**src/rtl/fifo_fm0_tx_encoder.sv**
```systemverilog
// FM0 backscatter transmitter fed from the single-clock tag FIFO.
// A frame is a 12 half-bit preamble, the payload bytes MSB first, and a
// dummy-1 end-of-signalling bit. The next byte is prefetched during bit 0
// of the current byte so consecutive bytes go out without a gap.
module fifo_fm0_tx_encoder #(
    parameter int HALF_PERIOD = 4
) (
    input  logic       clock,
    input  logic       reset,
    input  logic       start,
    input  logic       fifo_empty,
    input  logic [7:0] fifo_data,
    output logic       fifo_read_en,
    output logic       tx_out,
    output logic       busy,
    output logic       done
);

    // Half-bit counter just wide enough to reach HALF_PERIOD-1.
    localparam int              HW            = (HALF_PERIOD > 1) ? $clog2(HALF_PERIOD) : 1;
    localparam logic [HW-1:0]   HALF_LAST     = HW'(HALF_PERIOD - 1);
    // Preamble levels, transmitted from bit 11 down to bit 0.
    localparam logic [11:0]     PREAMBLE_BITS = 12'b110100100011;
    localparam logic [3:0]      PREAMBLE_LAST = 4'd11;

    typedef enum logic [1:0] {
        IDLE,
        PREAMBLE,
        DATA,
        DUMMY
    } state_t;

    state_t          state_reg, state_next;
    logic [HW-1:0]   half_cnt_reg, half_cnt_next;
    logic [3:0]      sym_idx_reg, sym_idx_next;      // preamble half-bit index
    logic [2:0]      bit_idx_reg, bit_idx_next;      // payload bit, 7 down to 0
    logic            phase_reg, phase_next;          // 0 = first half of a bit
    logic [7:0]      data_reg, data_next;            // byte being transmitted
    logic [7:0]      next_byte_reg, next_byte_next;  // prefetched byte
    logic            have_next_reg, have_next_next;
    logic            read_en_reg, read_en_next;
    logic            tx_reg, tx_next;
    logic            busy_reg, busy_next;
    logic            done_reg, done_next;

    logic            half_end;
    logic            cur_bit;
    logic            prefetch_slot;

    assign half_end      = (half_cnt_reg == HALF_LAST);
    assign cur_bit       = data_reg[bit_idx_reg];
    // First cycle of bit 0: the only point where the next byte is requested.
    assign prefetch_slot = (state_reg == DATA) && (bit_idx_reg == 3'd0) &&
                           !phase_reg && (half_cnt_reg == '0);

    // Next-state and datapath: levels only change on half-bit boundaries.
    always_comb begin
        state_next     = state_reg;
        half_cnt_next  = half_cnt_reg;
        sym_idx_next   = sym_idx_reg;
        bit_idx_next   = bit_idx_reg;
        phase_next     = phase_reg;
        data_next      = data_reg;
        next_byte_next = next_byte_reg;
        have_next_next = have_next_reg;
        read_en_next   = 1'b0;
        tx_next        = tx_reg;
        busy_next      = busy_reg;
        done_next      = 1'b0;

        // Free-running half-bit timer while a frame is in flight.
        if (state_reg == IDLE || half_end) begin
            half_cnt_next = '0;
        end else begin
            half_cnt_next = half_cnt_reg + HW'(1);
        end

        // FIFO read data is captured on the edge after a pop was issued.
        if (read_en_reg) begin
            if (state_reg == PREAMBLE) begin
                data_next = fifo_data;
            end else if (state_reg == DATA) begin
                next_byte_next = fifo_data;
                have_next_next = 1'b1;
            end
        end

        // An empty FIFO at this sample makes the current byte the last one.
        if (prefetch_slot && !fifo_empty && !have_next_reg) begin
            read_en_next = 1'b1;
        end

        case (state_reg)
            IDLE: begin
                if (start && !fifo_empty) begin
                    state_next     = PREAMBLE;
                    busy_next      = 1'b1;
                    read_en_next   = 1'b1;
                    tx_next        = PREAMBLE_BITS[11];
                    half_cnt_next  = '0;
                    sym_idx_next   = 4'd0;
                    bit_idx_next   = 3'd7;
                    phase_next     = 1'b0;
                    have_next_next = 1'b0;
                end
            end

            PREAMBLE: begin
                if (half_end) begin
                    if (sym_idx_reg == PREAMBLE_LAST) begin
                        // First half of the first data bit inverts the line.
                        state_next   = DATA;
                        bit_idx_next = 3'd7;
                        phase_next   = 1'b0;
                        tx_next      = ~tx_reg;
                    end else begin
                        sym_idx_next = sym_idx_reg + 4'd1;
                        tx_next      = PREAMBLE_BITS[4'd10 - sym_idx_reg];
                    end
                end
            end

            DATA: begin
                if (half_end) begin
                    if (!phase_reg) begin
                        // Mid-bit transition only for a 0.
                        phase_next = 1'b1;
                        tx_next    = cur_bit ? tx_reg : ~tx_reg;
                    end else begin
                        // Every bit boundary inverts the line.
                        phase_next = 1'b0;
                        tx_next    = ~tx_reg;
                        if (bit_idx_reg != 3'd0) begin
                            bit_idx_next = bit_idx_reg - 3'd1;
                        end else if (have_next_reg) begin
                            data_next      = next_byte_reg;
                            have_next_next = 1'b0;
                            bit_idx_next   = 3'd7;
                        end else begin
                            state_next = DUMMY;
                        end
                    end
                end
            end

            DUMMY: begin
                if (half_end) begin
                    if (!phase_reg) begin
                        // Dummy 1: second half repeats the first.
                        phase_next = 1'b1;
                    end else begin
                        state_next     = IDLE;
                        phase_next     = 1'b0;
                        sym_idx_next   = 4'd0;
                        bit_idx_next   = 3'd0;
                        have_next_next = 1'b0;
                        tx_next        = 1'b0;
                        busy_next      = 1'b0;
                        done_next      = 1'b1;
                    end
                end
            end

            default: begin
                state_next = IDLE;
            end
        endcase
    end

    // State and datapath registers; reset abandons any frame in progress.
    always_ff @(posedge clock or posedge reset) begin
        if (reset) begin
            state_reg     <= IDLE;
            half_cnt_reg  <= '0;
            sym_idx_reg   <= 4'd0;
            bit_idx_reg   <= 3'd0;
            phase_reg     <= 1'b0;
            data_reg      <= 8'd0;
            next_byte_reg <= 8'd0;
            have_next_reg <= 1'b0;
            read_en_reg   <= 1'b0;
            tx_reg        <= 1'b0;
            busy_reg      <= 1'b0;
            done_reg      <= 1'b0;
        end else begin
            state_reg     <= state_next;
            half_cnt_reg  <= half_cnt_next;
            sym_idx_reg   <= sym_idx_next;
            bit_idx_reg   <= bit_idx_next;
            phase_reg     <= phase_next;
            data_reg      <= data_next;
            next_byte_reg <= next_byte_next;
            have_next_reg <= have_next_next;
            read_en_reg   <= read_en_next;
            tx_reg        <= tx_next;
            busy_reg      <= busy_next;
            done_reg      <= done_next;
        end
    end

    assign fifo_read_en = read_en_reg;
    assign tx_out       = tx_reg;
    assign busy         = busy_reg;
    assign done         = done_reg;

endmodule

```
**config.mk**
```make
export PLATFORM = ihp-sg13g2
export DESIGN_NAME = fifo_fm0_tx_encoder
export DESIGN_NICKNAME = d
export VERILOG_FILES = /design/src/rtl/fifo_fm0_tx_encoder.sv
export SDC_FILE = /design/constraint.sdc
export NUM_CORES = 1
export LEC_CHECK = 0
export ABC_AREA = 1
export BUFFER_PORTS_ARGS = -buffer_cell sg13g2_buf_4
export CORE_ASPECT_RATIO = 1.1
export CORE_MARGIN = 20
export CORE_UTILIZATION = 25
export CTS_BUF_LIST = sg13g2_buf_2 sg13g2_buf_4 sg13g2_buf_8
export DETAILED_ROUTE_END_ITERATION = 10
export PLACE_DENSITY_LB_ADDON = 0.05
export SLEW_MARGIN = 10
export SYNTH_ARGS = -nofsm -noshare
export SYNTH_HDL_FRONTEND = slang
export SYNTH_SLANG_ARGS = --single-unit
```
**constraint.sdc**
```tcl
create_clock -name clock -period 0.9 [get_ports clock]
set_input_delay 0.18 -clock clock [delete_from_list [all_inputs] [get_ports clock]]
set_output_delay 0.18 -clock clock [all_outputs]
set_load 0.03 [all_outputs]
```
# [After elaboration in Yosys (flattened, before gate mapping)]
# Memory sizes are Yosys's and may differ from the RTL's.
# Cells that the tools add are included.
[word_totals] regBits=33 rom_bits=16 input_bits=12 out_inout_bits=4 mem_count=1
[mem_list] memory="(no name shown)" words=16 width=1 rd=1 rd_ports_with_merged_regs=0 write_ports=0 line_no="118" rtl="tx_next = PREAMBLE_BITS[4'd10 - sym_idx_reg];"
[classes] n_addsub=4 magnitude_cmp=2 eq_ne=18 n_mux=72 bitwise_logic=2 reduce_logical=24
[op_table] cell="two-way mux 8 bit" count=7
[op_table] cell="two-way mux 1 bit" count=31
[op_table] cell="two-way mux 3 bit" count=9
[op_table] cell="two-way mux 2 bit" count=12
[op_table] cell="two-way mux 4 bit" count=5
[op_table] cell="!= test 2 bit (second input constant)" count=8
[op_table] cell="case mux 3 bit (4 select lines)" count=1
[op_table] cell="case mux 4 bit (3 select lines)" count=1
[op_table] cell="AND reduction 6 bit" count=2
[op_table] cell="AND reduction 9 bit" count=1
[op_table] cell="case mux 2 bit (4 select lines)" count=1
[op_table] cell="AND reduction 4 bit" count=2
[op_table] cell="AND reduction 8 bit" count=1
[op_table] cell="equality test 2 bit (second input constant)" count=3
[op_table] cell="logical AND 1 bit" count=6
[op_table] cell="!= test 2 x 1 -> 1 bit (second input constant)" count=3
[op_table] cell="case mux 1 bit (3 select lines)" count=2
[op_table] cell="nonzero test 3 bit" count=2
[op_table] cell="less-than comparator 4 x 5 -> 1 bit (second input constant)" count=1
[op_table] cell="adder 4 x 1 -> 4 bit (second input constant)" count=1
[op_table] cell="equality test 4 bit (second input constant)" count=1
[op_table] cell="logical NOT 2 bit" count=2
[op_table] cell="less-than comparator 3 x 4 -> 1 bit (second input constant)" count=1
[op_table] cell="case mux 1 bit (4 select lines)" count=1
[op_table] cell="15 further kinds" count=18

# [Depth between registers and ports, before layout]
# Gate-level depths: netlist of run 1.
[depth] depth_word=9 mapped_depth=10 ltp_nobuf=9

# [Worst setup path after synthesis of run 1]
# No wires, ideal clock.
[synth_path] path_kind="register to register" start="register state_reg[0]" end="register bit_idx_reg[2]" setup_ps=120 t_arrival_ps=843 setup_slack_ps=-63 path_stages_with_launch=10 path_buffers=1 synth_period_minus_slack_ps=963 path_cell_list="dfrbpq_1 > buf_16 > nor2_2 > o21ai_1 > and2_1 > nand2_2 > nor2_2 > nand2_2 > nand2_1 > nand2_1"
[synth_between] elab_chain_len=3 elab_cells_between_ends=14 cone_classes="eq/ne: 11; mux: 1; reduce/logical: 2"
[synth_lines] element="start: declaration" line_no="33" rtl="state_t state_reg, state_next;"
[synth_lines] element="start signal: assignment" line_no="186" rtl="state_reg <= state_next;"
[synth_lines] element="equality test 2 bit, or another cell as far along" line_no="93" rtl="case (state_reg)"
[synth_lines] element="!= test 3 x 2 -> 1 bit (no source line), or another cell as far along"
[synth_lines] element="AND reduction 8 bit (no source line)"
[synth_lines] element="end signal: assignment" line_no="189" rtl="bit_idx_reg <= bit_idx_next;"
[synth_lines] element="end: declaration" line_no="36" rtl="logic [2:0] bit_idx_reg, bit_idx_next;"
# Several ways; a longest one is shown, not always the timed one.
# A chain may end at the register's enable or synchronous reset.

# [Worst setup path after layout of run 1]
[layout_path] start="register half_cnt_reg[1]" end="register sym_idx_reg[3]"
[layout_between] elab_chain_len=3 elab_cells_between_ends=4 cone_classes="eq/ne: 3; reduce/logical: 1"
[layout_lines] element="start: declaration" line_no="34" rtl="logic [HW-1:0] half_cnt_reg, half_cnt_next;"
[layout_lines] element="start signal: assignment" line_no="187" rtl="half_cnt_reg <= half_cnt_next;"
[layout_lines] element="equality test 2 bit (*)" line_no="50" rtl="assign half_end = (half_cnt_reg == HALF_LAST);"
[layout_lines] element="!= test 2 bit (no source line)"
[layout_lines] element="AND reduction 6 bit (no source line) (*)"
[layout_lines] element="end signal: assignment" line_no="188" rtl="sym_idx_reg <= sym_idx_next;"
[layout_lines] element="end: declaration" line_no="35" rtl="logic [3:0] sym_idx_reg, sym_idx_next;"
# Mark *: on every way between the ends. The rest lies on a longest branch, timed or not.

==> impl_metrics.json, run 1 <==
{
  "start_util_pct": 26.3,
  "grt_setup_unrepaired": "yes",
  "clk_pin_slew_ns": 0.04,
  "taps": 0,
  "via_count_of_the_first_global_routing_pass": 1805,
  "grt_start_max_net_pins": 9,
  "standard_cell_rows": 30,
  "detailed_place_hpwl_mm": 4.98,
  "number_of_antenna_violations_at_the_first_check_in_global_routing": 0,
  "yosys.cell_types.count": 24,
  "synth_nets": 240,
  "worst_ir_drop_vdd_v": 0.0101,
  "report.final.setup_viol": 19,
  "metal4RoutedLength_um": 37,
  "hold_path_stages": 3,
  "cts_max_path_buffers": 2,
  "area.growth.synth_to_final_pct": 32.1,
  "placed_cells_incl_taps": 297,
  "final_design_area_no_fill_um2": 4250,
  "status": "finished, violations left",
  "post_route_clock_period_utilization_pct": 111,
  "timing.final.hold_violations": 0,
  "maxCapViolations": 0,
  "instances_no_fill": 323,
  "yosysSeqAreaShare_pct": 50.2,
  "grt_util_all_layers_pct": 4.08,
  "power.leakage_nw": 511,
  "post_drt_via_cell_ratio": 5.06,
  "drive_above_1_share_pct": 30.3,
  "fin_skew_ns": 0.00241,
  "multi_input_comb_area_um2": 1470,
  "failing_checks": "setup timing",
  "clock_tree_from_tritoncts": "built",
  "chipWidth_um": 148,
  "timing_max_transition_violations_final": 0,
  "die_height_um": 159,
  "wl_metal2_mm": 3.55,
  "finalWorstSetupSlack_ns": -0.102,
  "worst-setup-path-type": "reg -> reg",
  "drv_fanout": 0,
  "remaining_drc_errors": 0,
  "hold_ws_ns": 0.143,
  "slowest_delay_ns": 0.19,
  "cp_data_arrival_time_ns": 1.12,
  "cp.required_ns": 1.02,
  "syn_area_um2": 3220,
  "yosysWarnings": 1,
  "die_area_um2": 23600,
  "crit_path_cell_chain": "nand2_2 -> buf_2 -> nand2_2 -> nand3_1 -> buf_4 -> nor2_2 -> o21ai_1 -> nand2_1 -> nand2b_1",
  "clk_latency_ns": 0.23,
  "first_iter_violations": 67,
  "worst_path_most_repeated_cell": "sg13g2_nand2_2",
  "timing.critical_path.from_type": "register",
  "clock_sink_count": 33,
  "fmaxAchievable_mhz": 998,
  "cts_inserted_buffers": 9,
  "vias": 1633,
  "worstMarginPinSlew_ns": 0.175,
  "postSynthCellCount": 228,
  "avgRoutedWirePerCell_um": 19.8,
  "placeableCoreArea_um2": 12200,
  "total_wire_length_after_detailed_routing_mm": 6.40,
  "period_needed_ns": 1.00,
  "final.fill_count": 861,
  "worstRegToRegCells": 9,
  "worst-path-max-fanout": 4,
  "design_power_total_mw": 6.80,
  "ctsRootBufferMaster": "sg13g2_buf_4",
  "design.portCount": 16,
  "metal3RoutedLength_mm": 2.82,
  "drtPass1Iterations": 4,
  "p_per_area_nw_per_um2": 1600,
  "syn_area_cell_um2": 14.1,
  "yosys_register_bits": 33,
  "sum_neg_setup_slack_ns": -1.16,
  "nets_finish": 330,
  "ctsHtreeMaxLevel": 3,
  "grt_pass1_wl_mm": 10.5,
  "globalRoute.totalOverflow": 0,
  "place.port_buffers": 15,
  "finalWeightedCongestion": 0.474,
  "min-delay-path-class": "in -> reg",
  "insertedDiodeCount": 0,
  "detail-route-antenna-nets": 0,
  "placement.cell_area_um2": 3830,
  "timing.critical_path.slowest_stage_cell": "sg13g2_dfrbpq_2",
  "postCtsHoldBufs": 0,
  "slew-limit-headroom_pct": 93.0,
  "layout.area.seq_um2": 1630,
  "worst_setup_path_end_kind": "register"
}
==> critical path, delay by kind of cell, from the launching register on <==
kind / cells / cell delay, ns
buffers and inverters: 2 / 0.20
AOI/OAI and AO/OA: 1 / 0.09
DFF: 1 / 0.19
and+or+nand+nor: 6 / 0.40
==> area by class of cell <==
type	instances	area share (%)
Clock buffer	9	3.07
Clock inverter	7	0.896
Inverter	30	4.39
Multi-Input combinational cell	162	34.5
Sequential cell	33	38.4
Timing Repair Buffer	82	18.8
==> metrics by stage <==
stage	setup slack [ns]	utilization [%]
after floorplan	-0.0491	-
after global placement	-0.158	31.3
after detailed placement	-0.155	31.3
after CTS	-0.0877	33.3
after global routing	-0.196	34.7
final	-0.102	34.7
==> where the power goes <==
part	switching (mW)	internal [mW]
Sequential	0.278	2.98
Combinational	1.48	1.29
Clock	0.388	0.389
Total	2.14	4.66
==> cells in the final DEF, fill, tap and decap left out, types with 8 or more instances in the layout <==
| cell | n |
|---|---|
| sg13g2_nor2_1 | 14 |
| sg13g2_nand3_1 | 9 |
| sg13g2_dfrbpq_2 | 8 |
| sg13g2_inv_1 | 30 |
| sg13g2_o21ai_1 | 18 |
| sg13g2_buf_4 | 25 |
| sg13g2_dfrbpq_1 | 25 |
| sg13g2_nand2_1 | 51 |
| sg13g2_buf_2 | 13 |
| sg13g2_nor2_2 | 9 |
| sg13g2_nand2_2 | 24 |
| sg13g2_buf_1 | 49 |
| sg13g2_a21oi_1 | 15 |
==> synthesized netlist by cell type <==
cell type        count  area [um^2]
sg13g2_buf_16        1         45.4
sg13g2_buf_2         1         9.07
sg13g2_inv_1        28          152
sg13g2_o21ai_1      18          163
sg13g2_nor3_1        1         9.07
sg13g2_inv_4         1         10.9
sg13g2_a221oi_1      1         14.5
sg13g2_nand2_1      70          508
sg13g2_nand2b_1      4         36.3
sg13g2_xnor2_1       1         14.5
sg13g2_inv_2         1         7.26
sg13g2_nor2b_2       1         12.7
sg13g2_nor2b_1       4         36.3
sg13g2_buf_8         1         23.6
sg13g2_nand4_1       2         21.8
sg13g2_nand2_2       5         54.4
sg13g2_a21oi_1      19          172
sg13g2_a22oi_1       1         10.8
sg13g2_nor4_1        1         10.9
sg13g2_and2_1        2         18.1
sg13g2_nand3_1       9         81.6
sg13g2_nor2_1       17          123
sg13g2_dfrbpq_1     33         1620
sg13g2_nor2_2        6         65.3
==> cells by family (layout without fill, tap and decap cells) <==
logic type,Yosys count,in the layout,share of synthesized area [%]
AND/OR/NAND/NOR,122,122,30.4
AO/OA/AOI/OAI,39,39,11.2
flip-flops,33,33,50.2
buffers and inverters,33,128,7.72
XOR/XNOR,1,1,0.451
==> routing by layer <==
| layer | track usage, % | vias to the layer above | share of wire (%) |
|---|---|---|---|
| Metal3 | 6.54 | 4 | 44 |
| Metal1 | - | 937 | - |
| Metal5 | 0 | - | 0 |
| Metal2 | 10.2 | 692 | 55 |
| Metal4 | 0 | 0 | 0.58 |
==> timing repair <==
action,4_1_cts,5_1_grt
resized for setup,12,37
pin swaps,8,16
setup buffers,8,5
endpoints found under the setup margin,30,30
==> final timing paths <==
kind	start	end	slack, ns
hold reg to reg	data_reg[3]	data_reg[3]	0.29
max in group asynchronous	reset	bit_idx_reg[0]	0.46
setup reg to reg	half_cnt_reg[1]	sym_idx_reg[3]	-0.10
hold / removal	fifo_data[7]	next_byte_reg[7]	0.14
min in group asynchronous	reset	sym_idx_reg[2]	0.23
setup / recovery	half_cnt_reg[1]	sym_idx_reg[3]	-0.10
No activity file was read; power rests on OpenSTA's default activity.
==> run 2: changes to the inputs <==
--- a/config.mk
+++ b/config.mk
@@ -8,7 +8,6 @@
 export ABC_AREA = 1
 export BUFFER_PORTS_ARGS = -buffer_cell sg13g2_buf_4
 export CORE_ASPECT_RATIO = 1.1
-export CORE_MARGIN = 20
 export CORE_UTILIZATION = 25
 export CTS_BUF_LIST = sg13g2_buf_2 sg13g2_buf_4 sg13g2_buf_8
 export DETAILED_ROUTE_END_ITERATION = 10
==> run 2 against run 1 <==
Net effect: the run still ends with setup timing unresolved; routed wire length rose by 3.6%; sequential cell count did not move; clock power barely moved; worst setup slack got worse by 0.052 ns; utilization fell by 0.65 points; combinational power barely moved; via count rose by 3.6%; cell area rose by 0.94%; cell count rose by 3.4%; highest routed layer unchanged.
==> impl_metrics.json, run 2 (synthesis gave the netlist of run 1 again) <==
{
  "status": "finished, violations left",
  "failing_checks": "setup timing",
  "clk_latency_ns": 0.23,
  "cts_inserted_buffers": 9,
  "final.fill_count": 884,
  "grt_setup_unrepaired": "yes",
  "grt_start_max_net_pins": 9,
  "metal4RoutedLength_um": 63,
  "cell_internal_pwr_mw": 4.62,
  "wl_metal2_mm": 3.88,
  "instances_no_fill": 334,
  "drtPass1Iterations": 4,
  "layout.area.seq_um2": 1620,
  "worstMarginPinSlew_ns": 0.235,
  "worst_setup_path_end_kind": "register",
  "worst_ir_drop_vdd_v": 0.0220,
  "finalWorstSetupSlack_ns": -0.154,
  "fin_skew_ns": 0.00354,
  "grt_util_all_layers_pct": 4.61,
  "cp.required_ns": 1.01,
  "detailed_place_hpwl_mm": 5.18,
  "drive_above_1_share_pct": 27.2,
  "report.final.setup_viol": 28,
  "design.portCount": 16,
  "fmaxAchievable_mhz": 949,
  "p_per_area_nw_per_um2": 1580,
  "comb_power_share_pct": 40.4,
  "hold_ws_ns": 0.139,
  "placed_cells_incl_taps": 306,
  "detail-route-antenna-nets": 0,
  "ctsRootBufferMaster": "sg13g2_buf_4",
  "number_of_antenna_violations_at_the_first_check_in_global_routing": 0,
  "postCtsHoldBufs": 0,
  "slew-limit-headroom_pct": 90.6,
  "globalRoute.totalOverflow": 0,
  "clock_tree_from_tritoncts": "built",
  "switchingPower_mw": 2.16,
  "timing.final.hold_violations": 0,
  "total_wire_length_after_detailed_routing_mm": 6.64,
  "area.growth.synth_to_final_pct": 33.4,
  "first_iter_violations": 62,
  "worst-path-max-fanout": 6,
  "post_route_clock_period_utilization_pct": 117,
  "vias": 1692,
  "drv_fanout": 0,
  "place.port_buffers": 15,
  "metal3RoutedLength_mm": 2.69,
  "taps": 0,
  "finalWeightedCongestion": 0.455,
  "pre_cts_setup_slack_ns": -0.203,
  "die_height_um": 154,
  "worst-setup-path-type": "reg -> reg",
  "ctsHtreeMaxLevel": 3,
  "final_core_utilization_pct": 34.1,
  "chipWidth_um": 143,
  "maxCapViolations": 0,
  "avgRoutedWirePerCell_um": 19.9,
  "insertedDiodeCount": 0,
  "cp_data_arrival_time_ns": 1.16,
  "grt_pass1_wl_mm": 11.1,
  "power.clock.fraction_pct": 11.5,
  "power.leakage_nw": 532,
  "period_needed_ns": 1.05,
  "remaining_drc_errors": 0,
  "multi_input_comb_area_um2": 1450,
  "sum_neg_setup_slack_ns": -2.38,
  "timing_max_transition_violations_final": 0,
  "timing.critical_path.from_type": "register",
  "share_seq_of_total_power_pct": 48.2,
  "nets_finish": 341,
  "mostFrequentLayoutCells": "58 x sg13g2_buf_1, 53 x sg13g2_nand2_1, 31 x sg13g2_inv_1",
  "via_count_of_the_first_global_routing_pass": 1810,
  "cts_max_path_buffers": 2,
  "min-delay-path-class": "in -> reg",
  "clk_pin_slew_ns": 0.04,
  "die_area_um2": 22100,
  "power.switching_fraction_pct": 31.9,
  "standard_cell_rows": 31,
  "layout_commonest_cell": "sg13g2_buf_1",
  "post_drt_via_cell_ratio": 5.07,
  "clock_sink_count": 33,
  "start_util_pct": 25.5,
  "placeableCoreArea_um2": 12600,
  "maxUsedRoutingLayer": "Metal4"
}
[run 2: changes by cell type in the layout (fill, tap and decap cells not counted), sizes merged]
cell  before  now
buf       91  102
[run 2: through the flow]
stage	total power, mW	area [um^2]
after floorplan	4.73	3230
after global placement	5.75	3900
after detailed placement	5.70	3900
after CTS	6.76	4240
after global routing	7.35	4290
final	6.79	4290
[run 2: repair_timing]
| action | 4_1_cts | 5_1_grt |
|---|---|---|
| resized for setup | 22 | 14 |
| setup buffers | 11 | 3 |
| pin swaps | 9 | 10 |
| gates cloned | 0 | 0 |
| setup endpoints to repair | 30 | 30 |
[run 2: final timing paths]
kind                            slack (ns)  depth (start not counted)        startpoint               end
min in group asynchronous             0.20                          2             reset  next_byte_reg[4]
worst min register to register        0.29                          2  next_byte_reg[0]  next_byte_reg[0]
worst max-delay path                 -0.15                          7    sym_idx_reg[2]      state_reg[0]
worst max register to register       -0.15                          7    sym_idx_reg[2]      state_reg[0]
max in group asynchronous             0.47                          3             reset    sym_idx_reg[1]
worst min-delay path                  0.14                          3      fifo_data[4]  next_byte_reg[4]
[run 2: final cells by class]
type                    instances  area share [%]
clock buffers                   9            3.04
clock inverters                 7           0.888
inverters                      30            4.31
multi-input cells             162            33.9
flip-flops and latches         33            37.8
repair buffers                 93            20.1
[run 2: power groups by stage]
stage          clock network [mW]  logic, mW  registers (mW)
2_1_floorplan                   0       1.46            3.28
3_3_place_gp                    0       2.48            3.27
3_5_place_dp                    0       2.44            3.26
4_1_cts                     0.821       2.69            3.25
5_1_grt                     0.893       3.12            3.34
6_report                    0.778       2.74            3.27
[run 2: metal layers]
layer   vias to the layer above  track usage, %
Metal1                      960               -
Metal2                      716            12.2
Metal3                       16            6.71
Metal4                        0          0.0612
Metal5                        -               0
[run 2: critical path, stage by stage, from the launching register on]
cell and delay, ns:
sg13g2_dfrbpq_1 0.20, sg13g2_inv_4 0.03, sg13g2_nand2_1 0.07, sg13g2_o21ai_1 0.20
sg13g2_nand2_2 0.11, sg13g2_nor2_2 0.15, sg13g2_buf_2 0.13, sg13g2_o21ai_1 0.06
==> run 3: changes to the inputs <==
--- a/config.mk
+++ b/config.mk
@@ -12,7 +12,7 @@
 export CTS_BUF_LIST = sg13g2_buf_2 sg13g2_buf_4 sg13g2_buf_8
 export DETAILED_ROUTE_END_ITERATION = 10
 export PLACE_DENSITY_LB_ADDON = 0.05
-export SLEW_MARGIN = 10
+export SLEW_MARGIN = 20
 export SYNTH_ARGS = -nofsm -noshare
 export SYNTH_HDL_FRONTEND = slang
 export SYNTH_SLANG_ARGS = --single-unit
==> constraint.sdc (replaced) <==
create_clock -name clock -period 0.9 [get_ports clock]
set_input_delay 0.045 -clock clock [delete_from_list [all_inputs] [get_ports clock]]
set_output_delay 0.045 -clock clock [all_outputs]
set_load 0.03 [all_outputs]
==> run 3 against run 2 <==
Net effect: the flow still finishes with violations (setup timing); critical endpoint is now sym_idx_reg[3]; combinational power hardly changed; largest cell class unchanged; global-route usage is 0.23 points lower; cell area is 1.7% higher; maximum frequency is 3.9% higher; via count is 0.18% lower.
==> impl_metrics.json, run 3 (synthesis gave the netlist of run 1 again) <==
{
  "globalRoutemetal2Util_pct": 11.2,
  "final.fill_count": 882,
  "post_drt_via_cell_ratio": 5.00,
  "number_of_antenna_violations_at_the_first_check_in_global_routing": 0,
  "timing_max_transition_violations_final": 0,
  "finalWorstSetupSlack_ns": -0.115,
  "drtPass1Iterations": 4,
  "nets_finish": 345,
  "cp_data_arrival_time_ns": 1.13,
  "layout.area.seq_um2": 1630,
  "report.final.setup_viol": 30,
  "grt_most_used_layer": "Metal2",
  "min-delay-path-class": "in -> reg",
  "grt_util_all_layers_pct": 4.38,
  "layout_commonest_cell": "sg13g2_nand2_1",
  "timing.critical_path.from_type": "register",
  "die_height_um": 154,
  "hold_ws_ns": 0.0140,
  "status": "finished, violations left",
  "placeableCoreArea_um2": 12600,
  "power.switching_fraction_pct": 31.3,
  "detail-route-antenna-nets": 0,
  "grt_setup_unrepaired": "yes",
  "share_seq_of_total_power_pct": 48.3,
  "final_core_utilization_pct": 34.7,
  "failing_checks": "setup timing",
  "cts_inserted_buffers": 9,
  "worst_ir_drop_vdd_v": 0.0223,
  "avgRoutedWirePerCell_um": 19.2,
  "via_count_of_the_first_global_routing_pass": 1807,
  "mostFrequentLayoutCells": "59 x sg13g2_nand2_1, 56 x sg13g2_buf_1, 33 x sg13g2_inv_1",
  "worstRegToRegCells": 7,
  "fin_skew_ns": 0.00494,
  "grt_pass1_wl_mm": 10.6,
  "clk_pin_slew_ns": 0.04,
  "worstReg2RegStart": "state_reg[0]",
  "p_per_area_nw_per_um2": 1540,
  "multi_input_comb_area_um2": 1420,
  "clock_sink_count": 33,
  "post_route_clock_period_utilization_pct": 113,
  "instances_no_fill": 338,
  "maxCapViolations": 0,
  "clock_tree_from_tritoncts": "built",
  "worst-setup-path-type": "reg -> reg",
  "vias": 1689,
  "slew-limit-headroom_pct": 93.2,
  "design.portCount": 16,
  "worstReg2RegEnd": "sym_idx_reg[3]",
  "cts_max_path_buffers": 2,
  "hold_end": "next_byte_reg[2]",
  "comb_power_share_pct": 40.1,
  "power.leakage_nw": 528,
  "switchingPower_mw": 2.11,
  "worstMarginPinSlew_ns": 0.170,
  "grt_use_metal4_pct": 0,
  "finalWeightedCongestion": 0.456,
  "ctsHtreeMaxLevel": 3,
  "placed_cells_incl_taps": 306,
  "timing.final.hold_violations": 0,
  "chipWidth_um": 143,
  "total_wire_length_after_detailed_routing_mm": 6.50,
  "drv_fanout": 0,
  "cp.required_ns": 1.01,
  "globalRoute.totalOverflow": 0,
  "taps": 0,
  "final_design_area_no_fill_um2": 4370,
  "start_point_of_the_worst_hold_path": "fifo_data[2]",
  "start_util_pct": 25.5,
  "groute.layer.metal3.usage_pct": 6.71,
  "hold_path_stages": 3,
  "placement.cell_area_um2": 3900,
  "standard_cell_rows": 31,
  "insertedDiodeCount": 0,
  "period_needed_ns": 1.02,
  "fmaxAchievable_mhz": 985,
  "first_iter_violations": 87,
  "drive_above_1_share_pct": 24.0,
  "setup_slack_reg_to_reg_ns": -0.12,
  "clk_latency_ns": 0.23,
  "power.clock.fraction_pct": 11.6,
  "worst-path-max-fanout": 6,
  "grt_start_max_net_pins": 9,
  "area.growth.synth_to_final_pct": 35.7,
  "detailed_place_hpwl_mm": 5.03,
  "remaining_drc_errors": 0,
  "worst_setup_path_end_kind": "register",
  "place.port_buffers": 15,
  "ctsRootBufferMaster": "sg13g2_buf_4",
  "cell_internal_pwr_mw": 4.63,
  "die_area_um2": 22100,
  "sum_neg_setup_slack_ns": -1.99
}
## run 3: changes by cell type in the layout (fill, tap and decap cells not counted), moves of 2 or more
cell                  before  now
sg13g2_a21oi_1            14   17
sg13g2_buf_4              29   27
sg13g2_dfrbpq_1           29   27
sg13g2_a21oi_2             5    2
sg13g2_buf_8               1    4
sg13g2_inv_1              31   33
sg13g2_dfrbpq_2            4    6
sg13g2_dlygate4sd3_1       0    6
sg13g2_nand2_2            22   16
sg13g2_nand2_1            53   59
sg13g2_buf_1              58   56
sg13g2_inv_4               3    1
## run 3: area by class of cell
| class | count | area share, % |
|---|---|---|
| sequential | 33 | 37.3 |
| timing repair buffer | 97 | 22.4 |
| multi-input combinational | 162 | 32.5 |
| clock inverter | 7 | 0.872 |
| clock buffer | 9 | 2.99 |
| inverter | 30 | 3.99 |
## run 3: layer usage
metal	vias up	wire length (um)
Metal5	-	0
Metal4	0	20
Metal3	6	2630
Metal2	721	3860
Metal1	962	-
## run 3: power by group through the flow
stage / sequential, mW / clock [mW] / combinational [mW]
4_1_cts: 3.25 / 0.815 / 2.62
6_report: 3.26 / 0.781 / 2.71
3_3_place_gp: 3.28 / 0 / 2.46
3_5_place_dp: 3.27 / 0 / 2.42
5_1_grt: 3.32 / 0.875 / 3.08
2_1_floorplan: 3.28 / 0 / 1.46
## run 3: what timing repair did
action / in CTS / in global routing
hold endpoints to repair: 5 / 1
gates resized for setup: 15 / 11
setup buffers: 6 / 5
pin swaps: 7 / 10
setup endpoints to repair: 30 / 30
hold buffers: 5 / 1
cloned: 0 / 0
## run 3: worst max path at each step
stage	start	end	slack (ns)	cells after the start
6_report	state_reg[0]	sym_idx_reg[3]	-0.12	7
5_1_grt	state_reg[0]	sym_idx_reg[3]	-0.19	7
4_1_cts	state_reg[0]	bit_idx_reg[0]	-0.1	8
3_5_place_dp	state_reg[1]	bit_idx_reg[0]	-0.15	8
3_3_place_gp	state_reg[1]	bit_idx_reg[0]	-0.19	8
2_1_floorplan	state_reg[0]	bit_idx_reg[2]	-0.05	9
## run 3: critical path: stages (launching register included)
cell	delay, ns
sg13g2_dfrbpq_2	0.23
sg13g2_nor2_2	0.05
sg13g2_o21ai_1	0.08
sg13g2_nand3_1	0.21
sg13g2_nor2_2	0.15
sg13g2_o21ai_1	0.09
sg13g2_nand2_1	0.04
sg13g2_nand2b_1	0.05
## run 3: stage by stage
step	setup WS [ns]	power, mW
after floorplan	-0.0491	4.73
after global placement	-0.188	5.74
after detailed placement	-0.148	5.69
after CTS	-0.0958	6.69
after global routing	-0.186	7.27
final	-0.115	6.74
